This run uses the ASAP7 PDK with modified .lib files. The gates' delay, capacitance and power values were changed, so the results differ from those of the original ASAP7. The other PDK files (.lef, .gds, wire RC) are unchanged.

**src/rtl/pending_encoder8x3.sv**
```systemverilog
// Pending-request encoder: latches 8 request lines into a pending register and
// grants one index at a time until acknowledged. Define ROUND_ROBIN_EN for rotating priority.
module pending_encoder8x3 (
    input  logic       clk,
    input  logic       rst_n,
    input  logic       Enable,
    input  logic [7:0] req,
    input  logic       ack,
    output logic [2:0] idx,
    output logic       valid,
    output logic [7:0] pending
);

    typedef enum logic {IDLE, GRANT} state_t;

    state_t     state, state_nxt;
    logic [2:0] idx_nxt;
    logic       valid_nxt;
    logic [7:0] pending_nxt;
    logic [7:0] clr;
    logic [2:0] sel;

`ifdef ROUND_ROBIN_EN
    logic [2:0] ptr, ptr_nxt;
    logic [2:0] cand;

    // Walk from the farthest candidate to the nearest so the closest set bit
    // after ptr is the last assignment; k=8 wraps back onto ptr itself.
    always_comb begin
        sel  = '0;
        cand = '0;
        for (int unsigned k = 8; k > 0; k--) begin
            cand = ptr + 3'(k);
            if (pending[cand]) sel = cand;
        end
    end
`else
    always_comb begin
        sel = '0;
        for (int unsigned k = 8; k > 0; k--) begin
            if (pending[k-1]) sel = 3'(k - 1);
        end
    end
`endif

    always_comb begin
        state_nxt = state;
        idx_nxt   = idx;
        valid_nxt = valid;
        clr       = '0;
`ifdef ROUND_ROBIN_EN
        ptr_nxt   = ptr;
`endif
        unique case (state)
            IDLE: begin
                if (Enable && (pending != '0)) begin
                    idx_nxt   = sel;
                    valid_nxt = 1'b1;
                    state_nxt = GRANT;
                end else begin
                    valid_nxt = 1'b0;
                end
            end
            GRANT: begin
                if (ack) begin
                    clr       = 8'b1 << idx;
                    valid_nxt = 1'b0;
                    state_nxt = IDLE;
`ifdef ROUND_ROBIN_EN
                    ptr_nxt   = idx;
`endif
                end
            end
        endcase
        // Capture is applied after the clear so a same-edge re-request survives.
        pending_nxt = (pending & ~clr) | (Enable ? req : '0);
    end

    always_ff @(posedge clk or negedge rst_n) begin
        if (!rst_n) begin
            state   <= IDLE;
            idx     <= '0;
            valid   <= 1'b0;
            pending <= '0;
`ifdef ROUND_ROBIN_EN
            ptr     <= 3'd7;
`endif
        end else begin
            state   <= state_nxt;
            idx     <= idx_nxt;
            valid   <= valid_nxt;
            pending <= pending_nxt;
`ifdef ROUND_ROBIN_EN
            ptr     <= ptr_nxt;
`endif
        end
    end

endmodule

```
**config.mk**
```make
export PLATFORM = asap7
export DESIGN_NAME = pending_encoder8x3
export DESIGN_NICKNAME = d
export VERILOG_FILES = /design/src/rtl/pending_encoder8x3.sv
export SDC_FILE = /design/constraint.sdc
export NUM_CORES = 1
export LEC_CHECK = 0
export ABC_AREA = 1
export ABC_CLOCK_PERIOD_IN_PS = 280
export BUFFER_PORTS_ARGS = -buffer_cell BUFx4_ASAP7_75t_R
export CAP_MARGIN = 30
export CORE_MARGIN = 1
export CORE_UTILIZATION = 50
export CORNER = TC
export DETAILED_ROUTE_END_ITERATION = 10
export GPL_TIMING_DRIVEN = 0
export PLACE_DENSITY = 0.76
export SYNTH_ARGS = -nofsm -noshare
export SYNTH_HDL_FRONTEND = slang
export SYNTH_SLANG_ARGS = --single-unit
export TC_NLDM_LIB_FILES = /design/modified/asap7sc7p5t_AO_RVT_TT_nldm_211120.lib /design/modified/asap7sc7p5t_INVBUF_RVT_TT_nldm_220122.lib /design/modified/asap7sc7p5t_OA_RVT_TT_nldm_211120.lib /design/modified/asap7sc7p5t_SIMPLE_RVT_TT_nldm_211120.lib /design/modified/asap7sc7p5t_SEQ_RVT_TT_nldm_220123.lib
export TNS_END_PERCENT = 5
```
**constraint.sdc**
```tcl
# times in ps, capacitances in fF
create_clock -name clk -period 280 [get_ports clk]
set_input_delay 56 -clock clk [delete_from_list [all_inputs] [get_ports clk]]
set_output_delay 56 -clock clk [all_outputs]
set_load 2 [all_outputs]
```
**asap7_excerpts/config.mk**
```make
# Excerpt of asap7/config.mk
# The design's config.mk overrides what is set with ?=.
export DONT_USE_CELLS          = *x1p*_ASAP7* *xp*_ASAP7*
export DONT_USE_CELLS          += SDF* ICG*
export IO_PLACER_H             ?= M4
export IO_PLACER_V             ?= M5
export PLACE_DENSITY ?= 0.60
export MIN_ROUTING_LAYER       ?= M2
export MIN_CLK_ROUTING_LAYER   ?= M4
export MAX_ROUTING_LAYER       ?= M7
```
**asap7_excerpts/tech.lef**
```lef
# Excerpt of asap7/lef/asap7_tech_1x_201209.lef
LAYER M1
  TYPE ROUTING ;
  DIRECTION VERTICAL ;
  PITCH 0.036 ;
  WIDTH 0.018 ;
END M1
LAYER M2
  TYPE ROUTING ;
  DIRECTION HORIZONTAL ;
  WIDTH 0.018 ;
  PITCH 0.045 0.036 ;
END M2
LAYER M3
  TYPE ROUTING ;
  DIRECTION VERTICAL ;
  PITCH 0.036 ;
  WIDTH 0.018 ;
END M3
LAYER M4
  TYPE ROUTING ;
  DIRECTION HORIZONTAL ;
  PITCH 0.048 ;
  WIDTH 0.024 ;
END M4
LAYER M5
  TYPE ROUTING ;
  DIRECTION VERTICAL ;
  PITCH 0.048 ;
  WIDTH 0.024 ;
END M5
LAYER M6
  TYPE ROUTING ;
  DIRECTION HORIZONTAL ;
  PITCH 0.064 ;
  WIDTH 0.032 ;
END M6
LAYER M7
  TYPE ROUTING ;
  DIRECTION VERTICAL ;
  PITCH 0.064 ;
  WIDTH 0.032 ;
  TYPE ROUTING ;
  DIRECTION VERTICAL ;
END M7
# Excerpt of asap7/lef/asap7sc7p5t_28_R_1x_220121a.lef
SITE asap7sc7p5t
  CLASS CORE ;
  SIZE 0.054 BY 0.270 ;
END asap7sc7p5t
```
**asap7_excerpts/setRC.tcl**
```tcl
# Excerpt of asap7/setRC.tcl
# Resistance in kohm and capacitance in fF, per um of wire. Final timing uses extracted values instead.
set_layer_rc -layer M2 -resistance 4.62311E-02 -capacitance 1.84542E-01
set_layer_rc -layer M3 -resistance 3.63251E-02 -capacitance 1.53955E-01
set_layer_rc -layer M4 -resistance 2.03083E-02 -capacitance 1.89434E-01
set_layer_rc -layer M5 -resistance 1.93005E-02 -capacitance 1.71593E-01
set_layer_rc -layer M6 -resistance 1.18619E-02 -capacitance 1.76146E-01
set_layer_rc -layer M7 -resistance 1.25311E-02 -capacitance 1.47030E-01
set_wire_rc -signal -resistance 3.23151E-02 -capacitance 1.73323E-01
set_wire_rc -clock -resistance 5.13971E-02 -capacitance 1.44549E-01
```
**asap7_excerpts/modified/cells.lib**
```liberty
/* Modified .lib (not the original ASAP7 values) */
/* An excerpt, not the whole library; the values are the modified ones that the flow read. It holds,
   for a selection of cell families, the type with the most total area after synthesis of the first
   run. It also covers part of the worst setup path after synthesis of the first run. Some of that
   path's arcs have their delay table, with only the index points near the path's slews and loads.
   The other tables are samples, cut to their first index points. Units and nominal conditions, the
   same in each file, are given once. Other cells, attributes and tables are omitted. */
/* /design/modified/asap7sc7p5t_AO_RVT_TT_nldm_211120.lib (modified) */
library (asap7sc7p5t_AO_RVT_TT_nldm_211120) {
  delay_model : table_lookup;
  capacitive_load_unit (1,ff);
  leakage_power_unit : "1pW";
  time_unit : "1ps";
  voltage_unit : "1V";
  input_threshold_pct_fall : 50;
  input_threshold_pct_rise : 50;
  nom_voltage : 0.7;
  output_threshold_pct_fall : 50;
  output_threshold_pct_rise : 50;
  slew_lower_threshold_pct_fall : 10;
  slew_lower_threshold_pct_rise : 10;
  slew_upper_threshold_pct_fall : 90;
  slew_upper_threshold_pct_rise : 90;
  lu_table_template (delay_template_7x7_x1) {
    variable_1 : input_net_transition;
    variable_2 : total_output_net_capacitance;
  }
  cell (AOI21x1_ASAP7_75t_R) {
    area : 0.11664;
    leakage_power () {
      value : 156.16;
    }
    pin (Y) {
      direction : output;
      function : "(!A1 * !B) + (!A2 * !B)";
      timing () {
        related_pin : "A1";
        timing_sense : negative_unate;
        timing_type : combinational;
        cell_rise (delay_template_7x7_x1) {
          index_1 ("5, 10, 20");
          index_2 ("0.36, 0.72, 1.44");
          values ( \
            "13.6518, 16.2049, 21.1106", \
            "15.7356, 18.2645, 23.1995", \
            "18.8448, 21.8891, 27.3732" \
          );
        }
      }
    }
    pin (A1) {
      direction : input;
      capacitance : 0.901141;
      rise_capacitance : 0.890052;
      fall_capacitance : 0.901141;
    }
    pin (A2) {
      direction : input;
      capacitance : 0.780264;
      rise_capacitance : 0.780264;
      fall_capacitance : 0.779597;
    }
    pin (B) {
      direction : input;
      capacitance : 0.91884;
      rise_capacitance : 0.91884;
      fall_capacitance : 0.917244;
    }
  }
}
/* /design/modified/asap7sc7p5t_INVBUF_RVT_TT_nldm_220122.lib (modified) */
library (asap7sc7p5t_INVBUF_RVT_TT_nldm_211120) {
  lu_table_template (delay_template_7x7_x1) {
    variable_1 : input_net_transition;
    variable_2 : total_output_net_capacitance;
  }
  cell (BUFx3_ASAP7_75t_R) {
    area : 0.08748;
    leakage_power () {
      value : 190.311;
    }
    pin (Y) {
      direction : output;
      function : "A";
      timing () {
        related_pin : "A";
        timing_sense : positive_unate;
        timing_type : combinational;
        cell_rise (delay_template_7x7_x1) {
          index_1 ("5, 10, 20");
          index_2 ("1.44, 2.88, 5.76");
          values ( \
            "21.9303, 25.3725, 31.4089", \
            "24.4644, 27.8894, 33.9222", \
            "29.171, 32.562, 38.5542" \
          );
        }
      }
    }
    pin (A) {
      direction : input;
      capacitance : 0.447009;
      rise_capacitance : 0.447009;
      fall_capacitance : 0.446992;
    }
  }
  cell (INVx1_ASAP7_75t_R) {
    area : 0.04374;
    leakage_power () {
      value : 90.0395;
    }
    pin (Y) {
      direction : output;
      function : "!A";
    }
    pin (A) {
      direction : input;
      capacitance : 0.545537;
      rise_capacitance : 0.545537;
      fall_capacitance : 0.545289;
    }
  }
  cell (INVx2_ASAP7_75t_R) {
    area : 0.05832;
    pin (Y) {
      direction : output;
      function : "!A";
      timing () {
        related_pin : "A";
        timing_sense : negative_unate;
        timing_type : combinational;
        cell_fall (delay_template_7x7_x1) {
          index_1 ("20, 40");
          index_2 ("1.44, 2.88");
          values ( \
            "9.97889, 13.4965", \
            "13.1038, 17.9657" \
          );
        }
      }
    }
    pin (A) {
      direction : input;
      capacitance : 1.04967;
      rise_capacitance : 1.04967;
      fall_capacitance : 1.04862;
    }
  }
}
/* /design/modified/asap7sc7p5t_OA_RVT_TT_nldm_211120.lib (modified) */
library (asap7sc7p5t_OA_RVT_TT_nldm_211120) {
  lu_table_template (delay_template_7x7_x1) {
    variable_1 : input_net_transition;
    variable_2 : total_output_net_capacitance;
  }
  cell (OA21x2_ASAP7_75t_R) {
    area : 0.10206;
    leakage_power () {
      value : 225.834;
    }
    pin (Y) {
      direction : output;
      function : "(A1 * B) + (A2 * B)";
      timing () {
        related_pin : "A1";
        timing_sense : positive_unate;
        timing_type : combinational;
        cell_rise (delay_template_7x7_x1) {
          index_1 ("5, 10");
          index_2 ("1.44, 2.88");
          values ( \
            "33.6558, 39.5403", \
            "36.0826, 41.963" \
          );
        }
      }
    }
    pin (A1) {
      direction : input;
      capacitance : 0.449294;
      rise_capacitance : 0.443187;
      fall_capacitance : 0.449294;
    }
    pin (A2) {
      direction : input;
      capacitance : 0.473762;
      rise_capacitance : 0.472978;
      fall_capacitance : 0.473762;
    }
    pin (B) {
      direction : input;
      capacitance : 0.46385;
      rise_capacitance : 0.46385;
      fall_capacitance : 0.45774;
    }
  }
}
/* /design/modified/asap7sc7p5t_SIMPLE_RVT_TT_nldm_211120.lib (modified) */
library (asap7sc7p5t_SIMPLE_RVT_TT_nldm_211120) {
  lu_table_template (delay_template_7x7_x1) {
    variable_1 : input_net_transition;
    variable_2 : total_output_net_capacitance;
  }
  power_lut_template (power_template_7x7_x1) {
    variable_1 : input_transition_time;
    variable_2 : total_output_net_capacitance;
  }
  cell (AND2x2_ASAP7_75t_R) {
    area : 0.08748;
    leakage_power () {
      value : 226.177;
    }
    pin (Y) {
      direction : output;
      function : "(A * B)";
    }
    pin (A) {
      direction : input;
      capacitance : 0.323828;
      rise_capacitance : 0.323828;
      fall_capacitance : 0.314969;
    }
    pin (B) {
      direction : input;
      capacitance : 0.352636;
      rise_capacitance : 0.352437;
      fall_capacitance : 0.352636;
    }
  }
  cell (AND2x4_ASAP7_75t_R) {
    area : 0.1458;
    pin (Y) {
      direction : output;
      function : "(A * B)";
      timing () {
        related_pin : "B";
        timing_sense : positive_unate;
        timing_type : combinational;
        cell_fall (delay_template_7x7_x1) {
          index_1 ("40, 80");
          index_2 ("2.88, 5.76");
          values ( \
            "49.0535, 54.174", \
            "63.4846, 69.067" \
          );
        }
      }
    }
    pin (A) {
      direction : input;
      capacitance : 0.685289;
      rise_capacitance : 0.685289;
      fall_capacitance : 0.670094;
    }
    pin (B) {
      direction : input;
      capacitance : 0.660899;
      rise_capacitance : 0.660252;
      fall_capacitance : 0.660899;
    }
  }
  cell (NAND2x1_ASAP7_75t_R) {
    area : 0.08748;
    leakage_power () {
      value : 87.5861;
    }
    pin (Y) {
      direction : output;
      function : "(!A) + (!B)";
      internal_power () {
        related_pin : "B";
        rise_power (power_template_7x7_x1) {
          index_1 ("5, 10, 20");
          index_2 ("0.72, 1.44, 2.88");
          values ( \
            "0.333499, 0.346766, 0.357511", \
            "0.320379, 0.330773, 0.342796", \
            "0.3074, 0.315309, 0.327288" \
          );
        }
      }
    }
    pin (A) {
      direction : input;
      capacitance : 0.871361;
      rise_capacitance : 0.871361;
      fall_capacitance : 0.839494;
    }
    pin (B) {
      direction : input;
      capacitance : 0.871491;
      rise_capacitance : 0.870182;
      fall_capacitance : 0.871491;
    }
  }
  cell (NAND2x2_ASAP7_75t_R) {
    area : 0.1458;
    pin (Y) {
      direction : output;
      function : "(!A) + (!B)";
      timing () {
        related_pin : "A";
        timing_sense : negative_unate;
        timing_type : combinational;
        cell_rise (delay_template_7x7_x1) {
          index_1 ("5, 10, 20");
          index_2 ("2.88, 5.76");
          values ( \
            "15.746, 22.4902", \
            "17.6955, 24.6502", \
            "22.0542, 28.9524" \
          );
        }
      }
    }
    pin (A) {
      direction : input;
      capacitance : 1.6914;
      rise_capacitance : 1.6914;
      fall_capacitance : 1.62584;
    }
    pin (B) {
      direction : input;
      capacitance : 1.79478;
      rise_capacitance : 1.79356;
      fall_capacitance : 1.79478;
    }
  }
  cell (NOR2x1_ASAP7_75t_R) {
    area : 0.08748;
    leakage_power () {
      value : 138.686;
    }
    pin (Y) {
      direction : output;
      function : "(!A * !B)";
      timing () {
        related_pin : "A";
        timing_sense : negative_unate;
        timing_type : combinational;
        cell_fall (delay_template_7x7_x1) {
          index_1 ("10, 20, 40");
          index_2 ("0.72, 1.44");
          values ( \
            "9.74584, 12.0428", \
            "12.7047, 15.2769", \
            "16.8416, 20.4506" \
          );
        }
      }
      internal_power () {
        related_pin : "B";
        rise_power (power_template_7x7_x1) {
          index_1 ("5, 10, 20");
          index_2 ("0.72, 1.44");
          values ( \
            "0.380895, 0.38836", \
            "0.368819, 0.380306", \
            "0.360528, 0.366648" \
          );
        }
      }
    }
    pin (A) {
      direction : input;
      capacitance : 0.771047;
      rise_capacitance : 0.742082;
      fall_capacitance : 0.771047;
    }
    pin (B) {
      direction : input;
      capacitance : 0.783229;
      rise_capacitance : 0.783229;
      fall_capacitance : 0.781327;
    }
  }
  cell (OR4x1_ASAP7_75t_R) {
    area : 0.10206;
    leakage_power () {
      value : 151.006;
    }
    pin (Y) {
      direction : output;
      function : "(A) + (B) + (C) + (D)";
      timing () {
        related_pin : "A";
        timing_sense : positive_unate;
        timing_type : combinational;
        cell_rise (delay_template_7x7_x1) {
          index_1 ("5, 10, 20");
          index_2 ("0.72, 1.44, 2.88");
          values ( \
            "13.4965, 16.5622, 22.3852", \
            "15.1914, 18.2426, 24.071", \
            "18.1063, 21.1593, 26.9953" \
          );
        }
      }
    }
    pin (A) {
      direction : input;
      capacitance : 0.590213;
      rise_capacitance : 0.590213;
      fall_capacitance : 0.586573;
    }
    pin (B) {
      direction : input;
      capacitance : 0.546336;
      rise_capacitance : 0.535663;
      fall_capacitance : 0.546336;
    }
    pin (C) {
      direction : input;
      capacitance : 0.542299;
      rise_capacitance : 0.531659;
      fall_capacitance : 0.542299;
    }
    pin (D) {
      direction : input;
      capacitance : 0.56156;
      rise_capacitance : 0.549244;
      fall_capacitance : 0.56156;
    }
  }
  cell (TIEHIx1_ASAP7_75t_R) {
    area : 0.04374;
    leakage_power () {
      value : 1.12235;
    }
    pin (H) {
      direction : output;
      function : "1";
    }
  }
}
/* /design/modified/asap7sc7p5t_SEQ_RVT_TT_nldm_220123.lib (modified) */
library (asap7sc7p5t_SEQ_RVT_TT_nldm_220123) {
  lu_table_template (delay_template_7x7) {
    variable_1 : input_net_transition;
    variable_2 : total_output_net_capacitance;
  }
  power_lut_template (passive_power_template_7x1) {
    variable_1 : input_transition_time;
  }
  cell (DFFASRHQNx1_ASAP7_75t_R) {
    area : 0.37908;
    leakage_power () {
      value : 331.838;
    }
    pin (QN) {
      direction : output;
      function : "IQN";
      timing () {
        related_pin : "CLK";
        timing_sense : non_unate;
        timing_type : rising_edge;
        cell_fall (delay_template_7x7) {
          index_1 ("5, 10, 20");
          index_2 ("1.44, 2.88, 5.76");
          values ( \
            "55.2263, 63.8553, 76.613", \
            "56.865, 65.4981, 78.2558", \
            "60.0561, 68.6909, 81.4508" \
          );
        }
      }
    }
    pin (CLK) {
      direction : input;
      capacitance : 0.342545;
      rise_capacitance : 0.342545;
      fall_capacitance : 0.341211;
      internal_power () {
        when : "(!D * !RESETN * !SETN * !QN)";
        rise_power (passive_power_template_7x1) {
          index_1 ("5, 10");
          values ( \
            "0.467274, 0.462189" \
          );
        }
      }
    }
    pin (D) {
      direction : input;
      capacitance : 0.415642;
      rise_capacitance : 0.415642;
      fall_capacitance : 0.413479;
    }
    pin (RESETN) {
      direction : input;
      capacitance : 0.547445;
      rise_capacitance : 0.547445;
      fall_capacitance : 0.54562;
    }
    pin (SETN) {
      direction : input;
      capacitance : 0.798793;
      rise_capacitance : 0.797158;
      fall_capacitance : 0.798793;
    }
    ff (IQN,IQNN) {
      clear : "!SETN";
      clocked_on : "CLK";
      next_state : "!D";
      preset : "!RESETN";
    }
  }
}
```
# results with the modified .lib
Word-level counts from Yosys, hierarchy flattened
Cells that the tools add are included.
{"block": "word_totals", "register_bits": 13, "input_bits": 12, "out_inout_bits": 12, "wordCells": 29}
{"block": "classes", "n_eq_ne": 1, "n_shift": 1, "mux": 16, "bitwise": 4, "n_reduce_logical": 3}
{"operator": "$mux W3", "n": 8}
{"operator": "$mux W8", "n": 3}
{"operator": "$and A8 B8 Y8", "n": 1}
{"operator": "$not A8 Y8", "n": 1}
{"operator": "$or A8 B8 Y8", "n": 1}
{"operator": "$reduce_bool A8 Y1", "n": 1}
{"operator": "$shl A1 B3 Y8 const A", "n": 1}
{"operator": "$pmux W1 S2", "n": 2}
{"operator": "$mux W1", "n": 3}
{"operator": "$ne A2 B2 Y1 const B", "n": 1}
{"operator": "$reduce_and A2 Y1", "n": 1}
{"operator": "$logic_and A1 B1 Y1", "n": 1}
{"operator": "$not A1 Y1", "n": 1}

Longest topological paths before layout
Gate-level depths: netlist of the first run.
{"block": "depth", "depth_word": 8, "depth_mapped": 10, "ltp_nobuf": 10}

Worst setup path before layout of the first run
No wires, ideal clock.
{"block": "synth_path", "path_type": "register to register", "startpoint": "reg state", "endpoint": "reg idx[0]", "setup_time_ps": 17.4, "arrival_ps": 181.9, "required_time_ps": 262.6, "path_slack_ps": 80.7, "stages_incl_launch_ff": 7, "path_buffers": 0, "path_cell_list": "DFFASRHQNx1 > AND2x4 > NAND2x2 > INVx2 > NOR2x1 > NOR2x1 > INVx2"}
{"block": "synth_between", "elab_chain_len": 2}
{"element": "start, declared", "line_no": "16", "source": "state_t state, state_nxt;"}
{"element": "start signal, assigned", "line_no": "89", "source": "state <= state_nxt;"}
{"element": "$not A1 Y1 (no line)"}
{"element": "$reduce_and A2 Y1 (no line)"}
{"element": "end signal, assigned", "line_no": "90", "source": "idx <= idx_nxt;"}
{"element": "end, declared", "line_no": "9", "source": "output logic [2:0] idx,"}
Every way passes these cells.
A chain may end at the register's enable or synchronous reset.

Worst setup path in the final report of the first run
{"block": "layout_path", "startpoint": "reg idx[0]", "endpoint": "out idx[0]"}
No word-level cell between the ends.

Cells and area after synthesis of the first run, for the excerpt's cell types
{"cell_type": "DFFASRHQNx1", "n": 13, "area_um2": 4.928}
{"cell_type": "NOR2x1", "n": 22, "area_um2": 1.925}
{"cell_type": "NAND2x1", "n": 11, "area_um2": 0.962}
{"cell_type": "INVx1", "n": 20, "area_um2": 0.875}
{"cell_type": "NAND2x2", "n": 4, "area_um2": 0.583}
{"cell_type": "AND2x2", "n": 6, "area_um2": 0.525}
{"cell_type": "OA21x2", "n": 5, "area_um2": 0.510}
{"cell_type": "AOI21x1", "n": 4, "area_um2": 0.467}
{"cell_type": "INVx2", "n": 5, "area_um2": 0.292}
{"cell_type": "OR4x1", "n": 2, "area_um2": 0.204}
{"cell_type": "BUFx3", "n": 2, "area_um2": 0.175}
{"cell_type": "AND2x4", "n": 1, "area_um2": 0.146}
{"cell_type": "TIEHIx1", "n": 1, "area_um2": 0.044}
{"cell_type": "other types (7)", "n": 8, "area_um2": 0.904}
{"cell_type": "all cells", "n": 104, "area_um2": 12.539}

Worst setup path after synthesis of the first run, arc by arc
No wires, ideal clock.
{"block": "synth_launch", "path_type": "register to register", "launch_clock_arrival_ps": 0.0}
{"cell_type": "DFFASRHQNx1", "arc": "CLK -> QN", "edge_in_out": "rise -> fall", "input_slew_ps": 0.0, "output_load_fF": 3.66, "arc_delay_ps": 65.7, "out_arrival_ps": 65.7}
{"cell_type": "AND2x4", "arc": "B -> Y", "edge_in_out": "fall -> fall", "input_slew_ps": 41.0, "output_load_fF": 3.10, "arc_delay_ps": 49.8, "out_arrival_ps": 115.4}
{"cell_type": "NAND2x2", "arc": "A -> Y", "edge_in_out": "fall -> rise", "input_slew_ps": 18.1, "output_load_fF": 4.72, "arc_delay_ps": 25.7, "out_arrival_ps": 141.1}
{"cell_type": "INVx2", "arc": "A -> Y", "edge_in_out": "rise -> fall", "input_slew_ps": 33.8, "output_load_fF": 1.56, "arc_delay_ps": 12.5, "out_arrival_ps": 153.6}
{"cell_type": "NOR2x1", "arc": "B -> Y", "edge_in_out": "fall -> rise", "input_slew_ps": 13.4, "output_load_fF": 0.74, "arc_delay_ps": 9.9, "out_arrival_ps": 163.6}
{"cell_type": "NOR2x1", "arc": "A -> Y", "edge_in_out": "rise -> fall", "input_slew_ps": 11.8, "output_load_fF": 1.05, "arc_delay_ps": 11.4, "out_arrival_ps": 174.9}
{"cell_type": "INVx2", "arc": "A -> Y", "edge_in_out": "fall -> rise", "input_slew_ps": 12.4, "output_load_fF": 0.42, "arc_delay_ps": 7.0, "out_arrival_ps": 181.9}
{"block": "synth_path_end", "arrival_ps": 181.9, "required_time_ps": 262.6, "path_slack_ps": 80.7}

# results with the modified .lib
==> summary.txt, run 1 <==
Critical path
  • Top delay family on crit path: buffers and inverters
  • CP Capture Type: output pin
  • Critical Path Source: idx[0]
  • Crit path launch type: flip-flop
  • Critical setup path kind: flip-flop to output pin
  • Critical path arrival: 200 ps
  • R2r setup slk: 66 ps
  • FF-to-FF End: idx[0]
  • Worst Path Buf+Inv: 3
  • Crit path max fanout: 4
  • CP cell instances: BUFx3, INVx3, BUFx4
  • Reg2Reg Depth: 6
  • Reg2reg start: state
  • Slowest stage delay, CP: 56 ps
  • Slowest CP cell: DFFASRHQNx1
  • Req. time, crit path: 224 ps

Die
  • Row cnt: 18
  • Full die area: 49.1 sq um
  • I/O pin cnt: 24
  • Die Ht: 7.01 microns
  • Core Footprint: between 20 and 25 sq um
  • Die width: 7.01 microns
  • Starting Density: around half

Finish
  • Area Overhead vs Synth: 32.8%
  • Layout cell share with drive strength beyond 1: 36.6%
  • FILL cells: between 150 and 200
  • Cell area after layout: around 17 sq um
  • Final net count: 155
  • Ant. Diodes: 0
  • Post-Layout Cell Count: between 150 and 200
  • Commonest cells after routing, fill and taps aside: NOR2x1, BUFx4, INVx1

Timing
  • Setup_tns: 0 ps
  • Crit share post-route: between 90% and 100%
  • RSZ-0062 raised after global routing: no
  • Layout Skew: roughly 3.7 ps
  • Final setup viols: 0
  • Relative slew slack: 84.3%
  • Worst hold slack: 5.60 ps
  • Final hold violations: 0
  • Tmin final: around 260 ps
  • Fmax: 3910 MHz
  • Setup ws final: 24.1 ps
  • Measured slew at the worst slew-check pin: 50.4 ps
  • Slew Viols, Final: 0

Synthesis
  • Largest family of logic cells by synthesized area: simple AND/OR/NAND/NOR gates
  • Synthesized cell area: 12.5 sq um
  • Cell variety after synth: 20
  • Synth Area per Inst: 0.121 sq um
  • Simple-Gate Fraction of Synth Area: between 30% and 40%
  • Adder-Cell Fraction of Synth Area: 0%
  • Yosys reg bits: 13
  • Post-synthesis sequential area ratio: between 30% and 40%
  • Mapped Cells: 104
  • Yosys warns: 1
  • Post-synthesis xor/xnor area fraction: 0%
  • Compound-gate portion of the synthesized area: 8.72%

Route
  • Drt total wl: 203 microns
  • 1st-pass router iterations: 2
  • Wire per inst: 1.14 microns
  • Iteration-0 DRC Markers: 6
  • DRC: 0
  • Vias per inst: between 4 and 5
  • Antenna-violating nets left: 0
  • Vias: about 860

Clock network
  • CTS max path bufs: 2
  • H-tree depth: 1
  • Reg clk slew, reported paths: 30 ps
  • Post-cts sizing count: 0
  • # clock sinks: 13
  • Post-CTS Setup Repair Bufs: 0
  • CTS tree: done
  • Post-cts hold buffer count: 0
  • Skew-Pair Late Insertion Delay: 57 ps
  • Root Buffer: BUFx2
  • CTS buffer count: 3

Place
  • Pre-CTS setup slack: 68.2 ps
  • Dpl hpwl: about 180 microns
  • Placed Cells: 174
  • I/O Buffers: 22
  • Area post-placement: 16.4 sq um
  • GP Congestion: between 0.4 and 0.5

Power and ir drop
  • Worst vdd ir: 5.09 mV
  • PD cells: ~14000 nW/um^2
  • Leakage power: between 15 and 20 nW

Run
  • MaxCap Viol Count: 0

Global route
  • GRT Resource Usage Total: 5.72%
  • First-pass GRT wire length: 356 microns
  • Vias in the first global route: 878
  • GRT Residual Overflow: 0
  • Largest net degree at the start of global routing: 14

Min path
  • HP Class: primary input to async pin

Status
  • Status: finished, final reports clean
==> cells by family (layout without fill, tap and decap cells) <==
family,after synthesis,after routing
flip-flops,13,13
AO/OA/AOI/OAI,10,10
AND/OR/NAND/NOR,50,50
buffers and inverters,30,56
other,1,13
==> sequential cells by signal (all words and copies together) (netlist names) <==
| signal | flops |
|---|---|
| pending | 8 |
| idx | 3 |
| state | 1 |
| valid | 1 |
==> layer usage <==
metal / up-vias / wire length, microns / global-route usage, %
M3: 39 / 107 / 12.5
M2: 446 / 72 / 10.1
M4: 18 / 13 / 2.53
M1: 361 / - / -
M5: 0 / 10 / 2.76
M7: - / 0 / 0
M6: 0 / 0 / 0
==> worst max-delay path by stage <==
stage	to	depth (start not counted)	slack [ps]
final	idx[0]	3	24
after global routing	idx[0]	3	15
after CTS	idx[0]	3	23
after detailed placement	idx[1]	6	68
after global placement	pending[2]	6	71
after floorplan	idx[0]	6	81
==> Yosys cell counts <==
cell type	n	area (sq um)
AOI21x1	4	0.467
INVx2	5	0.292
NOR2x1	22	1.92
OR4x1	2	0.204
TIEHIx1	1	0.0437
AND3x1	1	0.0875
AND2x2	6	0.525
NAND2x2	4	0.583
NAND2x1	11	0.962
INVx3	2	0.146
NOR3x1	1	0.160
AND2x4	1	0.146
INVx1	20	0.875
BUFx6f	1	0.146
DFFASRHQNx1	13	4.93
NAND3x1	1	0.160
OR3x1	1	0.0875
OA21x2	5	0.510
OAI21x1	1	0.117
BUFx3	2	0.175
==> power by group <==
part	internal, mW	switching [mW]
Clock	0.0247	0.0145
Sequential	0.0997	0.00733
Combinational	0.0496	0.0292
Total	0.174	0.0510
==> cell type report <==
| class | count | area (sq um) | share of cell area, % |
|---|---|---|---|
| tap | 36 | 1.05 | 6.30 |
| tie | 13 | 0.569 | 3.42 |
| sequential | 13 | 4.93 | 29.6 |
| clock buffer | 4 | 0.292 | 1.75 |
| multi-input combinational | 60 | 5.93 | 35.6 |
| timing repair buffer | 22 | 2.25 | 13.5 |
| inverter | 27 | 1.31 | 7.88 |
| buffer | 3 | 0.321 | 1.93 |
==> worst register-to-register path, delay by kind of cell, from the launching register on <==
kind,cells,stage delay (ps)
and+or+nand+nor,4,103
buffers and inverters,2,21
DFF,1,77
==> per-stage QoR <==
step / utilization [%] / power, mW
2_1_floorplan: - / 0.160
3_3_place_gp: 67.8 / 0.189
3_5_place_dp: 67.8 / 0.189
4_1_cts: 69.0 / 0.226
5_1_grt: 69.0 / 0.231
6_report: 69.0 / 0.225
Power figures use the tool's default switching activity.
==> run 2: changes to the inputs <==
==> constraint.sdc (replaced) <==
# times in ps, capacitances in fF
create_clock -name clk -period 280 [get_ports clk]
set_input_delay 14 -clock clk [delete_from_list [all_inputs] [get_ports clk]]
set_output_delay 14 -clock clk [all_outputs]
set_load 2 [all_outputs]
# results with the modified .lib
==> summary.txt, run 2 (synthesis gave the netlist of run 1 again) <==
Timing
  • Measured slew at the worst slew-check pin: 62.6 ps (+12.2 ps)
  • Slew Viols, Final: 0 (unchanged)
  • Setup_tns: 0 ps (unchanged)
  • Crit share post-route: 76.4% (-15 points)
  • Fmax: 4670 MHz (+20%)
  • Final hold violations: 0 (unchanged)
  • Tmin final: 214 ps (-41.9 ps)
  • Final setup viols: 0 (unchanged)
  • Relative slew slack: 80.4% (-3.8 points)
  • Layout Skew: 3.60 ps (-0.0719 ps)
  • RSZ-0062 raised after global routing: no
  • Worst hold slack: 1.66 ps (-3.94 ps)

Finish
  • Ant. Diodes: 0 (unchanged)
  • Area Overhead vs Synth: 35.7%
  • Reg with most FFs: pending
  • FILL cells: 149 (-3.2%)
  • Layout cell share with drive strength beyond 1: 38.8% (+2.2 points)
  • Max FFs per register: 8 (unchanged)
  • Commonest cells after routing, fill and taps aside: NOR2x1, BUFx4, INVx1
  • Largest regs: pending: 8 flops, idx: 3 flops
  • Final net count: 160 (+3.2%)

Clock network
  • Post-cts sizing count: 0 (unchanged)
  • Skew-Pair Late Insertion Delay: 57 ps (about the same)
  • Post-CTS Setup Repair Bufs: 0 (unchanged)
  • CTS tree: done
  • CTS max path bufs: 2 (unchanged)
  • Root Buffer: BUFx2
  • Post-cts hold buffer count: 5 (+5)
  • # clock sinks: 13 (unchanged)
  • CTS buffer count: 3 (unchanged)
  • Reg clk slew, reported paths: 30 ps (about the same)
  • H-tree depth: 1 (unchanged)

Status
  • Status: finished, final reports clean

Place
  • I/O Buffers: 22 (unchanged)
  • GP Congestion: 0.474 (unchanged)
  • Dpl hpwl: 179 microns (unchanged)

Critical path
  • CP Capture Type: output pin
  • Reg2Reg Depth: 6 (unchanged)
  • R2r setup slk: 66 ps (about the same)
  • Reg2reg start: state
  • Crit path max fanout: 4 (unchanged)
  • Crit path launch type: flip-flop
  • Critical setup path kind: flip-flop to output pin
  • Req. time, crit path: 266 ps (+42 ps)
  • FF-to-FF End: idx[0]
  • Critical path arrival: 200 ps (about the same)

Min path
  • Hold Crit Start: ack
  • Worst Hold Path Cells: 4
  • HP Class: primary input to flip-flop
  • Hold Crit Endpoint: state

Power and ir drop
  • PD cells: 13300 nW/um^2 (-1.4%)
  • Leakage power: 17.0 nW (+2.0%)
  • Worst vdd ir: 5.10 mV (+0.24%)

Run
  • MaxCap Viol Count: 0 (unchanged)

Route
  • DRC: 0 (unchanged)
  • Vias: 890 (+3.0%)
  • DR WL M3: 109 microns (+1.9%)
  • Drt total wl: 207 microns (+2.0%)
  • 1st-pass router iterations: 2 (unchanged)
  • Iteration-0 DRC Markers: 4 (-2)
  • Vias per inst: 4.86 (+0.19%)
  • WL M2: 73 microns (+1.4%)
  • Antenna-violating nets left: 0 (unchanged)
  • Wire per inst: 1.13 microns (-0.82%)
  • WL M4: 14 microns (+7.7%)

Global route
  • GRT Residual Overflow: 0 (unchanged)
  • GRT Resource Usage Total: 5.83% (+0.10 points)
  • Vias in the first global route: 909 (+3.5%)
  • Largest net degree at the start of global routing: 14 (unchanged)
  • First-pass GRT wire length: 365 microns (+2.5%)

Die
  • Full die area: 49.1 sq um (unchanged)
  • Core Footprint: 24.1 sq um (unchanged)
  • Die Ht: 7.01 microns (unchanged)
  • I/O pin cnt: 24 (unchanged)
  • Die width: 7.01 microns (unchanged)
  • Starting Density: 51.9% (unchanged)
  • Row cnt: 18 (unchanged)
[run 2: cell count changes in the layout (fill, tap and decap cells not counted), sizes merged]
cell | previous run | this run
BUF | 29 | 34
[run 2: critical path, cell delays in order, from the launching register on]
cell,delay [ps]
DFFASRHQNx1,56
BUFx3,37
INVx3,12
BUFx4,37
[run 2: stage by stage]
step / util (%) / setup WS (ps) / total power [mW] / area (sq um) / std cells
after global placement: 67.8 / 72.0 / 0.189 / 16.4 / 174
final: 70.5 / 66.0 / 0.227 / 17.0 / 183
after floorplan: - / 80.7 / 0.160 / 13.1 / 116
after global routing: 70.5 / 56.5 / 0.232 / 17.0 / 183
after detailed placement: 67.8 / 68.2 / 0.189 / 16.4 / 174
after CTS: 70.5 / 64.0 / 0.227 / 17.0 / 183
[run 2: routing by layer]
metal	global-route usage [%]	part of all wire, %	vias to the layer above
M1	-	-	371
M2	10.5	35	462
M3	12.7	53	39
M4	2.44	6.8	18
M5	2.76	4.8	0
M6	0	0	0
M7	0	0	-
[run 2: area by class of cell]
class,instances,area (sq um),share of cell area [%]
inverter,27,1.31,7.71
sequential,13,4.93,29.0
tap,36,1.05,6.17
multi-input combinational,60,5.93,34.9
timing repair buffer,27,2.61,15.3
tie,13,0.569,3.34
clock buffer,4,0.292,1.71
buffer,3,0.321,1.89
[run 2: worst max path at each step]
stage,start,end,slack (ps),cells after the start
final,idx[0],idx[0],66,3
after detailed placement,state,idx[1],68,6
after global placement,state,idx[1],72,6
after floorplan,state,idx[0],81,6
after global routing,state,idx[0],56,6
after CTS,state,idx[0],64,6
[run 2: power breakdown]
group          internal (mW)  switching (mW)
clock network         0.0247          0.0145
registers             0.0997         0.00733
logic                 0.0511          0.0295
==> run 3: changes to the inputs <==
- ABC_CLOCK_PERIOD_IN_PS: 280 -> 180
- CORE_UTILIZATION: 50 -> 48
- PLACE_DENSITY: 0.76 -> 0.77
- clock period: 280 -> 180 ps (I/O delays scaled with it)
# results with the modified .lib
==> summary.txt, run 3 (synthesis gave the netlist of run 1 again) <==
Critical path
  • Critical setup path kind: flip-flop to flip-flop
  • CP Capture Type: flip-flop
  • R2r setup slk: -31 ps (-97 ps)
  • Crit path launch type: flip-flop
  • Reg2Reg Depth: 5 (-1)
  • Req. time, crit path: 235 ps (-31 ps)
  • Crit path max fanout: 4 (unchanged)
  • Critical path arrival: 266 ps (+66 ps)

Route
  • WL M2: 70 microns (-4.1%)
  • Vias per inst: 4.89 (+0.54%)
  • 1st-pass router iterations: 2 (unchanged)
  • Drt total wl: 223 microns (+7.7%)
  • Wire per inst: 1.17 microns (+3.8%)
  • Antenna-violating nets left: 0 (unchanged)
  • Vias: 929 (+4.4%)
  • DR WL M3: 118 microns (+8.3%)
  • DRC: 0 (unchanged)
  • Iteration-0 DRC Markers: 16 (+12)
  • WL M4: 22 microns (+57%)

Die
  • Die width: 7.11 microns (+1.5%)
  • Starting Density: 50.8% (-1.1 points)
  • I/O pin cnt: 24 (unchanged)
  • Die Ht: 7.11 microns (+1.5%)
  • Core Footprint: 24.7 sq um (+2.2%)
  • Full die area: 50.6 sq um (+3.0%)
  • Row cnt: 18 (unchanged)

Finish
  • Most common cell after layout, fill and taps aside: NOR2x1
  • Reg with most FFs: pending
  • Utilization after layout: 75.7% (+5.2 points)
  • FILL cells: 131 (-12%)
  • Commonest cells after routing, fill and taps aside: NOR2x1, BUFx6f, INVx1
  • Final net count: 167 (+4.4%)
  • Largest regs: pending: 8 flops, idx: 3 flops
  • Area Overhead vs Synth: 48.8%
  • Ant. Diodes: 0 (unchanged)
  • Max FFs per register: 8 (unchanged)
  • Layout cell share with drive strength beyond 1: 44.8% (+6.0 points)

Global route
  • First-pass GRT wire length: 387 microns (+6.0%)
  • Largest net degree at the start of global routing: 14 (unchanged)
  • GRT Resource Usage Total: 6.05% (+0.22 points)
  • GRT Residual Overflow: 0 (unchanged)
  • Vias in the first global route: 931 (+2.4%)

Status
  • Status: finished with violations
  • Violated checks: setup timing

Timing
  • Final hold violations: 0 (unchanged)
  • Measured slew at the worst slew-check pin: 62.9 ps (+0.326 ps)
  • Crit share post-route: 117%
  • Slew Viols, Final: 0 (unchanged)
  • Relative slew slack: 80.3% (-0.10 points)
  • Final setup viols: 21 (+21)
  • RSZ-0062 raised after global routing: yes
  • Layout Skew: 2.93 ps (-0.675 ps)
  • Setup ws final: -31.1 ps (-97.1 ps)
  • Fmax: 4740 MHz
  • Tmin final: 211 ps
  • Worst hold slack: 10.4 ps (+8.76 ps)

Place
  • Dpl hpwl: 178 microns (-0.62%)
  • I/O Buffers: 22 (unchanged)
  • GP Congestion: 0.477 (+0.76%)

Clock network
  • Root Buffer: BUFx2
  • # clock sinks: 13 (unchanged)
  • CTS buffer count: 3 (unchanged)
  • Reg clk slew, reported paths: 29 ps (about the same)
  • CTS tree: done
  • CTS max path bufs: 2 (unchanged)
  • Skew-Pair Late Insertion Delay: 57 ps (about the same)
  • H-tree depth: 1 (unchanged)

Power and ir drop
  • PD cells: 21500 nW/um^2 (+62%)
  • Leakage power: 20.9 nW (+23%)
  • Worst vdd ir: 8.04 mV (+57%)

Run
  • MaxCap Viol Count: 0 (unchanged)

Min path
  • Worst Hold Path Cells: 4 (unchanged)
  • HP Class: primary input to flip-flop
[run 3: cell count changes in the layout (fill, tap and decap cells not counted), sizes merged]
cell and change:
BUF +7
[run 3: path summary, 6_finish.rpt]
path,from,endpoint
max,state,pending[3]
min,Enable,pending[5]
max reg2reg,state,pending[3]
min reg2reg,valid,valid
max in group asynchronous,rst_n,pending[2]
min in group asynchronous,rst_n,pending[1]
[run 3: metrics by stage]
step	setup WS (ps)	TNS [ps]	total power [mW]	cell area [sq um]	std cells
2_1_floorplan	-19.3	-87.8	0.248	13.1	116
3_3_place_gp	-28.0	-152	0.293	16.4	174
3_5_place_dp	-31.1	-176	0.294	16.4	174
4_1_cts	-32.3	-376	0.381	18.1	187
5_1_grt	-37.4	-521	0.412	18.7	190
6_report	-31.1	-370	0.402	18.7	190
[run 3: critical path, cell delays in order (launching register included)]
cell and delay [ps]:
DFFASRHQNx1 73, BUFx6f 38, OR3x1 34, OA21x2 43, NOR2x1 10, INVx1 8
[run 3: metal layers]
| metal | global-route usage (%) | share of wire, % |
|---|---|---|
| M2 | 10.8 | 31 |
| M3 | 13.0 | 53 |
| M7 | 0 | 0 |
| M6 | 0 | 0 |
| M5 | 2.39 | 4.9 |
| M4 | 3.26 | 9.9 |
[run 3: area by class of cell]
class,instances,area [sq um],area share [%]
multi-input combinational,60,5.93,31.8
sequential,13,4.93,26.4
timing repair buffer,34,4.02,21.6
inverter,27,1.43,7.66
tap,36,1.05,5.62
tie,13,0.569,3.05
buffer,3,0.437,2.34
clock buffer,4,0.292,1.56
[run 3: repair_timing]
action,4_1_cts,5_1_grt
endpoints found under the setup margin,24,25
hold buffers,6,0
hold endpoints to repair,16,0
gates resized for setup,30,4
pin swaps,2,2
setup buffers,3,3
[run 3: report_power, final]
| group | leakage (nW) | switching (mW) | total, mW | internal [mW] |
|---|---|---|---|---|
| Sequential | 2.82 | 0.0118 | 0.167 | 0.155 |
| Clock | 0.254 | 0.0226 | 0.0610 | 0.0384 |
| Combinational | 17.9 | 0.0529 | 0.174 | 0.121 |
| Total | 20.9 | 0.0873 | 0.402 | 0.315 |
